<file path="config.mk">
export PLATFORM = asap7
export DESIGN_NAME = ram_bus_arbiter
export DESIGN_NICKNAME = d
export VERILOG_FILES = /design/src/rtl/ram_bus_arbiter.sv
export SDC_FILE = /design/constraint.sdc
export NUM_CORES = 1
export LEC_CHECK = 0
export BUFFER_PORTS_ARGS = -buffer_cell BUFx4_ASAP7_75t_R
export CORE_MARGIN = 1
export CORE_UTILIZATION = 35
export CORNER = BC
export CTS_CLUSTER_DIAMETER = 40
export DETAILED_ROUTE_END_ITERATION = 7
export GPL_ROUTABILITY_DRIVEN = 0
export PLACE_DENSITY = 0.59
export SYNTH_ARGS = -nofsm -noshare
export SYNTH_HDL_FRONTEND = slang
export SYNTH_SLANG_ARGS = --single-unit
</file>
<file path="constraint.sdc">
# times in ps, capacitances in fF
create_clock -name clk -period 271 [get_ports clk]
set_clock_uncertainty 10 [all_clocks]
set_input_delay 27.1 -clock clk [delete_from_list [all_inputs] [get_ports clk]]
set_output_delay 27.1 -clock clk [all_outputs]
set_load 3 [all_outputs]
</file>
<file path="src/rtl/ram_bus_arbiter.sv">
// ram_bus_arbiter: routes one of two requester SPI bundles (MCU engine or coprocessor
// engine) onto the single serial RAM port, with an nss-high gap between owners and an
// optional hold timeout so a busy owner cannot starve the other side.
module ram_bus_arbiter #(
    parameter int unsigned GAP_CYCLES     = 2,
    parameter int unsigned TIMEOUT_CYCLES = 4096,
    parameter int unsigned MCU_PRIORITY   = 0
) (
    input  logic clk,
    input  logic reset,

    input  logic mcu_req,
    output logic mcu_grant,
    input  logic mcu_ram_nss,
    input  logic mcu_ram_sck,
    input  logic mcu_ram_mosi,
    output logic mcu_ram_miso,

    input  logic cop_req,
    output logic cop_grant,
    input  logic cop_ram_nss,
    input  logic cop_ram_sck,
    input  logic cop_ram_mosi,
    output logic cop_ram_miso,

    output logic ram_nss,
    output logic ram_sck,
    output logic ram_mosi,
    input  logic ram_miso,

    output logic timeout_pulse,
    output logic busy
);

    localparam logic [1:0] IDLE    = 2'd0;
    localparam logic [1:0] OWN_MCU = 2'd1;
    localparam logic [1:0] OWN_COP = 2'd2;
    localparam logic [1:0] GAP     = 2'd3;

    localparam logic OWNER_MCU = 1'b0;
    localparam logic OWNER_COP = 1'b1;

    localparam int unsigned HOLD_W = (TIMEOUT_CYCLES > 0) ? $clog2(TIMEOUT_CYCLES + 1) : 1;
    localparam int unsigned GAP_W  = (GAP_CYCLES > 1) ? $clog2(GAP_CYCLES) : 1;

    localparam logic [HOLD_W-1:0] HOLD_MAX  = HOLD_W'(TIMEOUT_CYCLES);
    localparam logic [HOLD_W-1:0] HOLD_LAST = HOLD_W'(TIMEOUT_CYCLES - 1);
    localparam logic [GAP_W-1:0]  GAP_LAST  = GAP_W'(GAP_CYCLES - 1);

    logic [1:0]        state_q, state_d;
    logic              last_owner_q, last_owner_d;
    // Set by a revocation: the next tie goes round-robin even with MCU priority.
    logic              force_rr_q, force_rr_d;
    logic [HOLD_W-1:0] hold_q, hold_d;
    logic [GAP_W-1:0]  gap_q, gap_d;
    logic              ram_nss_q, ram_nss_d;
    logic              ram_sck_q, ram_sck_d;
    logic              ram_mosi_q, ram_mosi_d;
    logic              timeout_pulse_q, timeout_pulse_d;

    logic own_cop;
    logic owner_req;
    logic other_req;
    logic owner_nss;
    logic owner_sck;
    logic owner_mosi;
    logic pick_cop;

    // Select the current owner's request and SPI bundle.
    always_comb begin
        own_cop    = (state_q == OWN_COP);
        owner_req  = own_cop ? cop_req : mcu_req;
        other_req  = own_cop ? mcu_req : cop_req;
        owner_nss  = own_cop ? cop_ram_nss : mcu_ram_nss;
        owner_sck  = own_cop ? cop_ram_sck : mcu_ram_sck;
        owner_mosi = own_cop ? cop_ram_mosi : mcu_ram_mosi;
    end

    // Arbitration, ownership, release/revocation and gap sequencing.
    always_comb begin
        state_d         = state_q;
        last_owner_d    = last_owner_q;
        force_rr_d      = force_rr_q;
        hold_d          = hold_q;
        gap_d           = gap_q;
        timeout_pulse_d = 1'b0;
        ram_nss_d       = 1'b1;
        ram_sck_d       = 1'b0;
        ram_mosi_d      = 1'b0;
        pick_cop        = 1'b0;

        unique case (state_q)
            IDLE: begin
                if (mcu_req && cop_req) begin
                    if ((MCU_PRIORITY != 0) && !force_rr_q) begin
                        pick_cop = 1'b0;
                    end else begin
                        pick_cop = (last_owner_q == OWNER_MCU);
                    end
                end else begin
                    pick_cop = cop_req;
                end
                if (mcu_req || cop_req) begin
                    state_d      = pick_cop ? OWN_COP : OWN_MCU;
                    last_owner_d = pick_cop ? OWNER_COP : OWNER_MCU;
                    force_rr_d   = 1'b0;
                    hold_d       = '0;
                end
            end

            OWN_MCU, OWN_COP: begin
                if (!owner_req) begin
                    // Release wins over a coincident timeout.
                    state_d = GAP;
                    gap_d   = '0;
                end else if ((TIMEOUT_CYCLES != 0) && (hold_q >= HOLD_LAST) && other_req) begin
                    state_d         = GAP;
                    gap_d           = '0;
                    timeout_pulse_d = 1'b1;
                    force_rr_d      = 1'b1;
                end else begin
                    ram_nss_d  = owner_nss;
                    ram_sck_d  = owner_sck;
                    ram_mosi_d = owner_mosi;
                    if (hold_q != HOLD_MAX) begin
                        hold_d = hold_q + 1'b1;
                    end
                end
            end

            GAP: begin
                if (gap_q == GAP_LAST) begin
                    state_d = IDLE;
                end else begin
                    gap_d = gap_q + 1'b1;
                end
            end

            default: state_d = IDLE;
        endcase
    end

    // State registers and registered RAM pins with synchronous reset.
    always_ff @(posedge clk) begin
        if (reset) begin
            state_q         <= IDLE;
            last_owner_q    <= OWNER_COP;
            force_rr_q      <= 1'b0;
            hold_q          <= '0;
            gap_q           <= '0;
            ram_nss_q       <= 1'b1;
            ram_sck_q       <= 1'b0;
            ram_mosi_q      <= 1'b0;
            timeout_pulse_q <= 1'b0;
        end else begin
            state_q         <= state_d;
            last_owner_q    <= last_owner_d;
            force_rr_q      <= force_rr_d;
            hold_q          <= hold_d;
            gap_q           <= gap_d;
            ram_nss_q       <= ram_nss_d;
            ram_sck_q       <= ram_sck_d;
            ram_mosi_q      <= ram_mosi_d;
            timeout_pulse_q <= timeout_pulse_d;
        end
    end

    assign mcu_grant     = (state_q == OWN_MCU);
    assign cop_grant     = (state_q == OWN_COP);
    assign mcu_ram_miso  = ram_miso & mcu_grant;
    assign cop_ram_miso  = ram_miso & cop_grant;
    assign ram_nss       = ram_nss_q;
    assign ram_sck       = ram_sck_q;
    assign ram_mosi      = ram_mosi_q;
    assign timeout_pulse = timeout_pulse_q;
    assign busy          = (state_q != IDLE);

endmodule

</file>
==> metrics.txt, run 1 <==
status=completed; latest clock arrival within the worst-skew pair=35 ps; Die ar.=84.0 um^2; maximum vdd drop=2.96 mV; fmax=slightly below 4 GHz; complex-gate fraction of the synthesized area=roughly 25%; Rel. slew slack=between 70% and 80%; Die H=just over 9 um; CTS Buf Count=3; Core Region=50.0 um^2; worst-margin pin slew=68.7 ps; Synth Area per Inst=between 0.1 and 0.15 um^2; share of cells above drive strength 1=26.7%; worst-path cell chain=OR4x1 -> OR4x1 -> AO22x2 -> AO32x1 -> AO21x1 -> OAI21x1; Longest Clk Path Bufs=2; largest net degree at the start of global routing=20; GRT Total Usage=5.12%; clk root buf=BUFx2; RSZ-0062 raised after global routing=no; IO Count=20; Adder-Cell Fraction of Synth Area=0%; Post-CTS Setup Bufs=0; first-pass GRT wire length=566 um; drt pass-1 iters=2; # clock sinks=21; most frequent cells in the layout=INVx1, DFFHQNx1, BUFx4, AO21x1, NAND2x1; Routed WL per cell=1.46 um; fraction of the mapped netlist area in simple logic gates=a little under a third; Worst EP arrival=269 ps; Leakage=13.2 nW; min Tclk post-route=252 ps; max-slew violation count=0; drc violations=0; Worst-path clk slew=28 ps; setup violators final=0; crit share post-route=between 90 and 100%; YS warnings=1; ANT nets after route=0; # diodes=0; area delta synth->final=20.1%; Final nets=between 150 and 200; most common cell after layout, fill and taps aside=INVx1; #FFs+latches synth=21; total gr overflow=0; Final Instance Area=around 22 um^2; sequential area share after synthesis=34.1%; Post-Route WL=334 um; Mapped Area=between 15 and 20 um^2; total number of vias=1,400; dpl hpwl=between 200 and 300 um; Slowest cell on crit path=DFFHQNx1; Worst Path Max Fanout=9; CP peak stage delay=between 40 and 50 ps; largest family of logic cells by synthesized area=simple AND/OR/NAND/NOR gates; chip width=slightly above 9 um; Starting Density=35.9%; port buffer count=19; final hold violations=0; H-tree depth=1; Worst Setup Path Type=register to register; Power Dens Cells=16,400 nW/um^2; Post-CTS Resized=0; Row Count=26; critical path required time=288 ps; Most Frequent Cell on Critical Path=OR4x1; Worst Hold Class=input pin to register; Avg Vias per Cell=approximately 6.1; xor and xnor area share after synthesis=0%; max cap viols=0; CTS tree=built; kind of end point of the critical path=register; hold buffers post-CTS=1; DR iter-0 viols=28; Post-Synthesis Cells=between 150 and 200; Distinct cells, synth=26; vias in the first global route=between 1,000 and 1,500; syn_nets=165; placed instance area=21.2 um^2; Total Neg Setup Slack=0 ps; Critical Path Source Type=register
-- stage by stage --
step	total power, mW	util (%)	setup WS (ps)	std cells	hold slack (ps)
4_1_cts	0.356	43.1	20.5	228	10.1
2_1_floorplan	0.277	-	30.7	154	25.7
6_report	0.355	43.1	19.0	228	9.64
3_3_place_gp	0.301	42.4	23.4	223	27.1
5_1_grt	0.367	43.1	11.9	228	9.27
3_5_place_dp	0.302	42.4	20.2	223	27.1
-- final cells by class --
cell class | count | area, um^2
timing repair buffer | 26 | 2.54
sequential | 21 | 6.12
inverter | 23 | 1.01
tap | 52 | 1.52
clock buffer | 4 | 0.292
fill | 272 | 28.5
multi-input combinational | 102 | 10.1
-- worst paths after layout --
path / from / to / slack, ps / depth (start not counted)
worst max-delay path: hold_q[6] / hold_q[11] / 19 / 6
worst min-delay path: mcu_ram_mosi / ram_mosi / 10 / 3
worst max register to register: hold_q[6] / hold_q[11] / 19 / 6
worst min register to register: hold_q[12] / hold_q[12] / 29 / 1
-- sequential cells by signal, indices dropped and copies added (netlist names) --
name	cells
gap_q	1
last_owner_q	1
ram_sck	1
state_q	2
ram_mosi	1
timeout_pulse	1
hold_q	13
ram_nss	1
-- critical path, delay by kind of cell, from the launching register on --
kind,cells,cell delay [ps]
AO/OA/AOI/OAI,4,110
AND/OR/NAND/NOR,2,73
flip-flops,1,49
-- logic make-up (layout without fill, tap and decap cells) --
kind of cell           Yosys count  count (layout)
and+or+nand+nor                 60              60
DFF                             21              21
buffers and inverters           31              53
AOI/OAI and AO/OA               42              42
-- per-layer routing --
| layer | routed length [um] | track usage (%) | up-vias |
|---|---|---|---|
| M7 | 0 | 0 | - |
| M6 | 0 | 0 | 0 |
| M5 | 21 | 2.90 | 0 |
| M4 | 14 | 0.814 | 22 |
| M3 | 166 | 9.71 | 56 |
| M2 | 130 | 11.5 | 741 |
| M1 | - | - | 581 |
-- cell usage after synthesis (all sizes together) --
cell type | n | area share, %
INV | 23 | 5.6
DFFHQN | 21 | 34
AO21 | 15 | 7.4
NAND2 | 12 | 5.8
AND3 | 11 | 5.4
OAI21 | 10 | 6.5
OR3 | 9 | 4.4
BUF | 8 | 4.1
OR4 | 8 | 4.5
NOR2 | 5 | 2.4
OA21 | 5 | 2.8
AND2 | 4 | 1.9
AND4 | 4 | 2.3
AO22 | 4 | 3.1
AO32 | 4 | 2.6
OR2 | 4 | 1.9
AOI21 | 2 | 1.3
OR5 | 2 | 1.3
AOI211 | 1 | 0.97
NAND3 | 1 | 0.89
OA211 | 1 | 0.65
-- power by group --
| group | total (mW) | switching (mW) | internal, mW |
|---|---|---|---|
| Sequential | 0.135 | 0.00616 | 0.128 |
| Combinational | 0.163 | 0.0885 | 0.0748 |
| Clock | 0.0570 | 0.0371 | 0.0198 |
(Power assumes the default switching activity.)
==> run 2: changes to the inputs <==
==> constraint.sdc (replaced) <==
# times in ps, capacitances in fF
create_clock -name clk -period 240 [get_ports clk]
set_clock_uncertainty 10 [all_clocks]
set_input_delay 24 -clock clk [delete_from_list [all_inputs] [get_ports clk]]
set_output_delay 24 -clock clk [all_outputs]
set_load 3 [all_outputs]
==> run 2 against run 1 <==
Net effect:
- clock-buffer cell count unchanged
- critical path type unchanged
- combinational power up 19%
- core utilization up 2.7 points
- sequential share of layout area down 1.6 points
- final area up 6.2%
- largest power group unchanged
- setup slack worse by 5.3 ps
- die area unchanged
==> metrics.txt, run 2 (synthesis gave the netlist of run 1 again) <==
worst-margin pin slew=48.3 ps (was 68.7 ps); Starting Density=35.9% (unchanged); fraction of power consumed by sequential logic=34.6% (was 37.9%); area delta synth->final=27.6% (was 20.1%); Worst Hold Class=input pin to register (unchanged); crit share post-route=94.3% (was 93.0%); most common cell after layout, fill and taps aside=INVx1 (unchanged); Worst-path clk slew=29 ps (was 28 ps); Internal=281 uW (was 223 uW); Post-CTS Setup Bufs=0 (unchanged); Power Dens Cells=18,900 nW/um^2 (was 16,400 nW/um^2); Leakage=15.3 nW (was 13.2 nW); chip width=9.16 um (unchanged); Bufs and invs on worst path=0 (unchanged); max cap viols=0 (unchanged); IO Count=20 (unchanged); CP peak stage delay=49 ps (about the same); Min Hold Slack=5.56 ps (was 9.64 ps); Total Neg Setup Slack=0 ps (unchanged); share of cells above drive strength 1=33.3% (was 26.7%); Gate power share=44.9% (was 46.0%); Worst EP arrival=243 ps (was 269 ps); total number of vias=1,430 (was 1,400); total gr overflow=0 (unchanged); # diodes=0 (unchanged); drt pass-1 iters=2 (unchanged); FILL cells=260 (was 272); M4 routed WL=14 um (unchanged); Routed WL per cell=1.41 um (was 1.46 um); WL M2=139 um (was 130 um); RSZ-0062 raised after global routing=no (unchanged); Final nets=201 (was 188); largest net degree at the start of global routing=20 (unchanged); fmax=4.42 GHz (was 3.97 GHz); Post-Route WL=341 um (was 334 um); final hold violations=0 (unchanged); dpl hpwl=270 um (was 259 um); Critical Path Source Type=register (unchanged); Avg Vias per Cell=5.93 (was 6.14); max layer used=M5 (unchanged); sw power=151 uW (was 132 uW); min Tclk post-route=226 ps (was 252 ps); DR iter-0 viols=14 (was 28); status=completed (unchanged); delay-heaviest family, CP=compound AO/OA/AOI/OAI gates (unchanged); max-slew violation count=0 (unchanged); worst-path cell chain=OR4x1 -> OR4x1 -> AO22x2 -> AO32x2 -> AO21x1 -> OAI21x1 (was OR4x1 -> OR4x1 -> AO22x2 -> AO32x1 -> AO21x1 -> OAI21x1); critical path required time=257 ps (was 288 ps); Rel. slew slack=84.9% (was 78.5%); number of flip-flops in the largest register=13 (unchanged); Die ar.=84.0 um^2 (unchanged); CTS Buf Count=3 (unchanged); CTS tree=built (unchanged); setup violators final=0 (unchanged); Most Frequent Cell on Critical Path=OR4x1 (unchanged); Util after Layout=45.8% (was 43.1%); Worst Setup Path Type=register to register (unchanged); largest reg by FF count=hold_q (unchanged); port buffer count=19 (unchanged); Largest regs=hold_q (13), state_q (2) (unchanged); most frequent cells in the layout=INVx1, DFFHQNx1, BUFx4, BUFx3, AO21x1 (was INVx1, DFFHQNx1, BUFx4, AO21x1, NAND2x1); Reg area=6.14 um^2 (was 6.12 um^2); Die H=9.16 um (unchanged); Longest Clk Path Bufs=2 (unchanged); clk root buf=BUFx2 (unchanged); vias in the first global route=1,354 (was 1,285); Row Count=26 (unchanged); H-tree depth=1 (unchanged); M3 WL post-DR=171 um (was 166 um); clock power share=20.6% (was 16.1%); Slowest cell on crit path=DFFHQNx1 (unchanged); Net Sw Frac=35.0% (was 37.1%); GRT Total Usage=5.20% (was 5.12%); multi-input logic area=10.1 um^2 (about the same); kind of end point of the critical path=register (unchanged); Core Region=50.0 um^2 (unchanged); latest clock arrival within the worst-skew pair=36 ps (was 35 ps); # clock sinks=21 (unchanged); maximum vdd drop=3.43 mV (was 2.96 mV); first-pass GRT wire length=582 um (was 566 um); ANT nets after route=0 (unchanged); drc violations=0 (unchanged); Worst Path Max Fanout=9 (unchanged)
[run 2: changes by cell type in the layout (fill, tap and decap cells not counted), sizes merged]
cell | previous run | this run
BUF | 30 | 43
[run 2: timing repair]
item / in CTS / in global routing
resized for setup: 0 / 1
endpoints found under the setup margin: 0 / 1
hold buffers: 1 / 0
endpoints found under the hold margin: 2 / 0
[run 2: layout make-up]
type                            count  share of cell area [%]
Tap cell                           52                    6.62
Timing Repair Buffer               39                    16.0
Multi-Input combinational cell    102                    44.2
Sequential cell                    21                    26.8
Inverter                           23                    4.39
Clock buffer                        4                    1.97
[run 2: path summary, 6_finish.rpt]
check        slack, ps  cells past startpoint          to   startpoint
max                 14                      6  hold_q[11]    hold_q[4]
max reg2reg         14                      6  hold_q[11]    hold_q[4]
min reg2reg         28                      1  hold_q[12]   hold_q[12]
min                  6                      3     ram_sck  mcu_ram_sck
[run 2: routing by layer]
layer  global-route usage (%)  vias up
M7                          0        -
M6                          0        0
M5                       2.35        0
M4                      0.766       22
M3                       11.0       54
M2                       10.9      747
M1                          -      607
[run 2: power groups by stage]
stage	registers, mW	clock network [mW]	logic (mW)
6_report	0.149	0.0889	0.194
5_1_grt	0.150	0.0928	0.202
4_1_cts	0.150	0.0897	0.193
3_5_place_dp	0.155	0	0.192
3_3_place_gp	0.155	0	0.190
2_1_floorplan	0.155	0	0.158
[run 2: through the flow]
stage	instances	worst slack [ps]	area, um^2	power, mW
after floorplan	154	0.480	18.0	0.313
after global placement	236	8.92	22.4	0.345
after detailed placement	236	5.86	22.4	0.347
after CTS	241	6.70	22.9	0.432
after global routing	241	7.71	22.9	0.445
final	241	13.7	22.9	0.432
[run 2: tightest hold or removal path: stages]
cell and delay (ps):
BUFx4 15, AO21x1 14, AND2x2 13
==> run 3: changes to the inputs <==
--- a/config.mk
+++ b/config.mk
@@ -5,14 +5,17 @@
 export SDC_FILE = /design/constraint.sdc
 export NUM_CORES = 1
 export LEC_CHECK = 0
+export ABC_AREA = 1
 export BUFFER_PORTS_ARGS = -buffer_cell BUFx4_ASAP7_75t_R
+export CAP_MARGIN = 30
 export CORE_MARGIN = 1
 export CORE_UTILIZATION = 35
 export CORNER = BC
 export CTS_CLUSTER_DIAMETER = 40
 export DETAILED_ROUTE_END_ITERATION = 7
 export GPL_ROUTABILITY_DRIVEN = 0
-export PLACE_DENSITY = 0.59
+export GPL_TIMING_DRIVEN = 0
+export PLACE_DENSITY = 0.58
 export SYNTH_ARGS = -nofsm -noshare
 export SYNTH_HDL_FRONTEND = slang
 export SYNTH_SLANG_ARGS = --single-unit
==> run 3 against run 2 <==
Net effect:
- final area grew 15%
- clock-buffer cell count unchanged
- register-to-register slack worse by 2 ps
- core utilization fell by 3.3 points
- critical path type unchanged
- power increased by 58%
- sequential power increased by 32%
==> metrics.txt, run 3 <==
status=completed (unchanged); FILL cells=357 (was 260); Routed WL per cell=1.31 um (was 1.41 um); dpl hpwl=282 um (was 270 um); chip width=9.99 um (was 9.16 um); crit share post-route=95.2% (was 94.3%); Reg2Reg Depth=9 (was 6); sequential area share after synthesis=27.4% (was 34.1%); min Tclk post-route=229 ps (was 226 ps); Rel. slew slack=74.5% (was 84.9%); Bufs and invs on worst path=1 (was 0); total number of vias=1,526 (was 1,430); Worst-path clk slew=28 ps (was 29 ps); WHS Path Cells=2 (was 3); Core Region=62.2 um^2 (was 50.0 um^2); post-synth top area share=27.4% (was 34.1%); Mapped Area=22.3 um^2 (was 18.0 um^2); worst-margin pin slew=81.7 ps (was 48.3 ps); Post-Route WL=366 um (was 341 um); RSZ-0062 raised after global routing=no (unchanged); Post-CTS Setup Bufs=0 (unchanged); Distinct cells, synth=24 (was 26); Critical Path Source Type=register (unchanged); Row Count=29 (was 26); sink of the worst hold path=ram_nss (was ram_sck); worst reg2reg startpoint=hold_q[1] (was hold_q[4]); Synth area leaders=DFFHQNx1, NAND2x1, AOI21x1, NOR2x1, INVx1 (was DFFHQNx1, AO21x1, OAI21x1, NAND2x1, INVx1); Die ar.=99.7 um^2 (was 84.0 um^2); Top FF cell, synth=DFFHQNx1 (unchanged); worst reg2reg path endpoint=hold_q[2] (was hold_q[11]); DR iter-0 viols=10 (was 14); fmax=4.37 GHz (was 4.42 GHz); Power Dens Cells=25,800 nW/um^2 (was 18,900 nW/um^2); GRT Total Usage=4.92% (was 5.20%); synth cell count leaders=NAND2x1, INVx1, DFFHQNx1, NOR2x1, AOI21x1 (was INVx1, DFFHQNx1, AO21x1, NAND2x1, AND3x1); Worst EP arrival=246 ps (was 243 ps); Worst Path Max Fanout=10 (was 9); ANT nets after route=0 (unchanged); largest reg by FF count=hold_q (unchanged); Final nets=233 (was 201); CP peak stage delay=51 ps (was 49 ps); max cap viols=0 (unchanged); # diodes=0 (unchanged); Reg2Reg Setup Slack=11 ps (was 14 ps); vias in the first global route=1,514 (was 1,354); area delta synth->final=18.4% (was 27.6%); IO Count=20 (unchanged); number of flip-flops in the largest register=13 (unchanged); kind of end point of the critical path=register (unchanged); #FFs+latches synth=21 (unchanged); H-tree depth=1 (unchanged); dominant cell by count in the synthesized netlist=NAND2x1 (was INVx1); Longest Clk Path Bufs=2 (unchanged); worst-path cell chain=NOR2x2 -> NAND2x2 -> NOR2x2 -> AOI21x1 -> NOR2x2 -> OAI21x1 -> BUFx6f -> NOR2x1 -> NOR2x2 (was OR4x1 -> OR4x1 -> AO22x2 -> AO32x2 -> AO21x1 -> OAI21x1); clk root buf=BUFx2 (unchanged); setup violators final=0 (unchanged); Util after Layout=42.5% (was 45.8%); Starting Density=35.9% (about the same); # clock sinks=21 (unchanged); CTS tree=built (unchanged); M3 WL post-DR=176 um (was 171 um); Largest regs=hold_q (13), state_q (2) (unchanged); maximum vdd drop=4.89 mV (was 3.43 mV); Worst Setup Path Type=register to register (unchanged); Synth Area per Inst=0.113 um^2 (was 0.117 um^2); M4 routed WL=11 um (was 14 um); largest net degree at the start of global routing=13 (was 20); YS warnings=1 (unchanged); Total Neg Setup Slack=0 ps (unchanged); CTS Buf Count=3 (unchanged); first-pass GRT wire length=636 um (was 582 um); total gr overflow=0 (unchanged); final hold violations=0 (unchanged); critical path required time=258 ps (was 257 ps); Die H=9.99 um (was 9.16 um); syn_nets=209 (was 165); drt pass-1 iters=2 (unchanged); post-synthesis async set-or-reset flop share=0% (unchanged); most common cell after layout, fill and taps aside=NAND2x1 (was INVx1); Avg Vias per Cell=5.47 (was 5.93); share of cells above drive strength 1=25.3% (was 33.3%); Synth area leader=DFFHQNx1 (unchanged); max-slew violation count=0 (unchanged); Slowest cell on crit path=DFFHQNx1 (unchanged); most frequent cells in the layout=NAND2x1, INVx1, NOR2x1, DFFHQNx1, BUFx4 (was INVx1, DFFHQNx1, BUFx4, BUFx3, AO21x1); port buffer count=19 (unchanged); WL M2=159 um (was 139 um); Worst Hold Class=input pin to register (unchanged); Post-Synthesis Cells=198 (was 154); HP Start=reset (was mcu_ram_sck); delay-heaviest family, CP=simple AND/OR/NAND/NOR gates (was compound AO/OA/AOI/OAI gates); Most Frequent Cell on Critical Path=NOR2x2 (was OR4x1); drc violations=0 (unchanged); latest clock arrival within the worst-skew pair=35 ps (was 36 ps); Leakage=15.7 nW (was 15.3 nW)
==> run 3: cells by family after synthesis <==
group | Yosys count | share of synthesized area (%)
compound gates | 42 | 20.8
flops | 21 | 27.4
simple gates | 91 | 39.0
xor+xnor | 4 | 2.87
buf+inv | 40 | 9.93
==> run 3: repair_timing <==
| action | 4_1_cts | 5_1_grt |
|---|---|---|
| hold buffers | 0 | 0 |
| endpoints found under the setup margin | 0 | 7 |
| gates resized for setup | 0 | 1 |
| hold endpoints to repair | 0 | 0 |
==> run 3: area by class of cell <==
type | instances | area, um^2 | share of cell area [%]
Buffer | 4 | 0.510 | 1.93
Multi-Input combinational cell | 137 | 14.0 | 52.9
Clock buffer | 4 | 0.452 | 1.71
Timing Repair Buffer | 19 | 1.94 | 7.34
Inverter | 36 | 1.71 | 6.46
Tap cell | 58 | 1.69 | 6.40
Sequential cell | 21 | 6.14 | 23.2
==> run 3: report_power, final <==
| part | switching (mW) | internal, mW | total [mW] |
|---|---|---|---|
| Combinational | 0.246 | 0.151 | 0.397 |
| Sequential | 0.0225 | 0.173 | 0.196 |
| Clock | 0.0427 | 0.0453 | 0.0879 |
| Total | 0.311 | 0.370 | 0.681 |
==> run 3: worst max path at each step <==
stage	startpoint	to	slack, ps	depth (start not counted)
after detailed placement	hold_q[0]	hold_q[2]	10	9
after global routing	hold_q[0]	hold_q[6]	1	9
after CTS	hold_q[0]	hold_q[6]	9	9
final	hold_q[1]	hold_q[2]	11	9
after floorplan	hold_q[0]	hold_q[2]	25	9
after global placement	hold_q[0]	hold_q[2]	10	9
==> run 3: routing by layer <==
layer / track usage, % / share of wire (%) / vias to the layer above
M5: 2.36 / 5.2 / 0
M7: 0 / 0 / -
M6: 0 / 0 / 0
M1: - / - / 668
M3: 9.85 / 48 / 43
M4: 0.657 / 3.0 / 21
M2: 11.0 / 43 / 794
==> run 3: per-stage QoR <==
| step | worst slack, ps | power, mW | hold slack, ps | cell area (um^2) | instances |
|---|---|---|---|---|---|
| 2_1_floorplan | 25.2 | 0.537 | 23.1 | 22.3 | 198 |
| 3_3_place_gp | 10.2 | 0.603 | 32.4 | 26.0 | 275 |
| 3_5_place_dp | 10.0 | 0.602 | 31.9 | 26.0 | 275 |
| 4_1_cts | 8.56 | 0.687 | 3.66 | 26.4 | 279 |
| 5_1_grt | 0.966 | 0.707 | 3.80 | 26.4 | 279 |
| 6_report | 11.4 | 0.681 | 4.90 | 26.4 | 279 |
==> run 3: worst register-to-register path, stage delays in order, from the launching register on <==
cell,delay [ps]
DFFHQNx1,51
NOR2x2,17
NAND2x2,23
NOR2x2,23
AOI21x1,23
NOR2x2,14
OAI21x1,15
BUFx6f,20
NOR2x1,16
NOR2x2,8
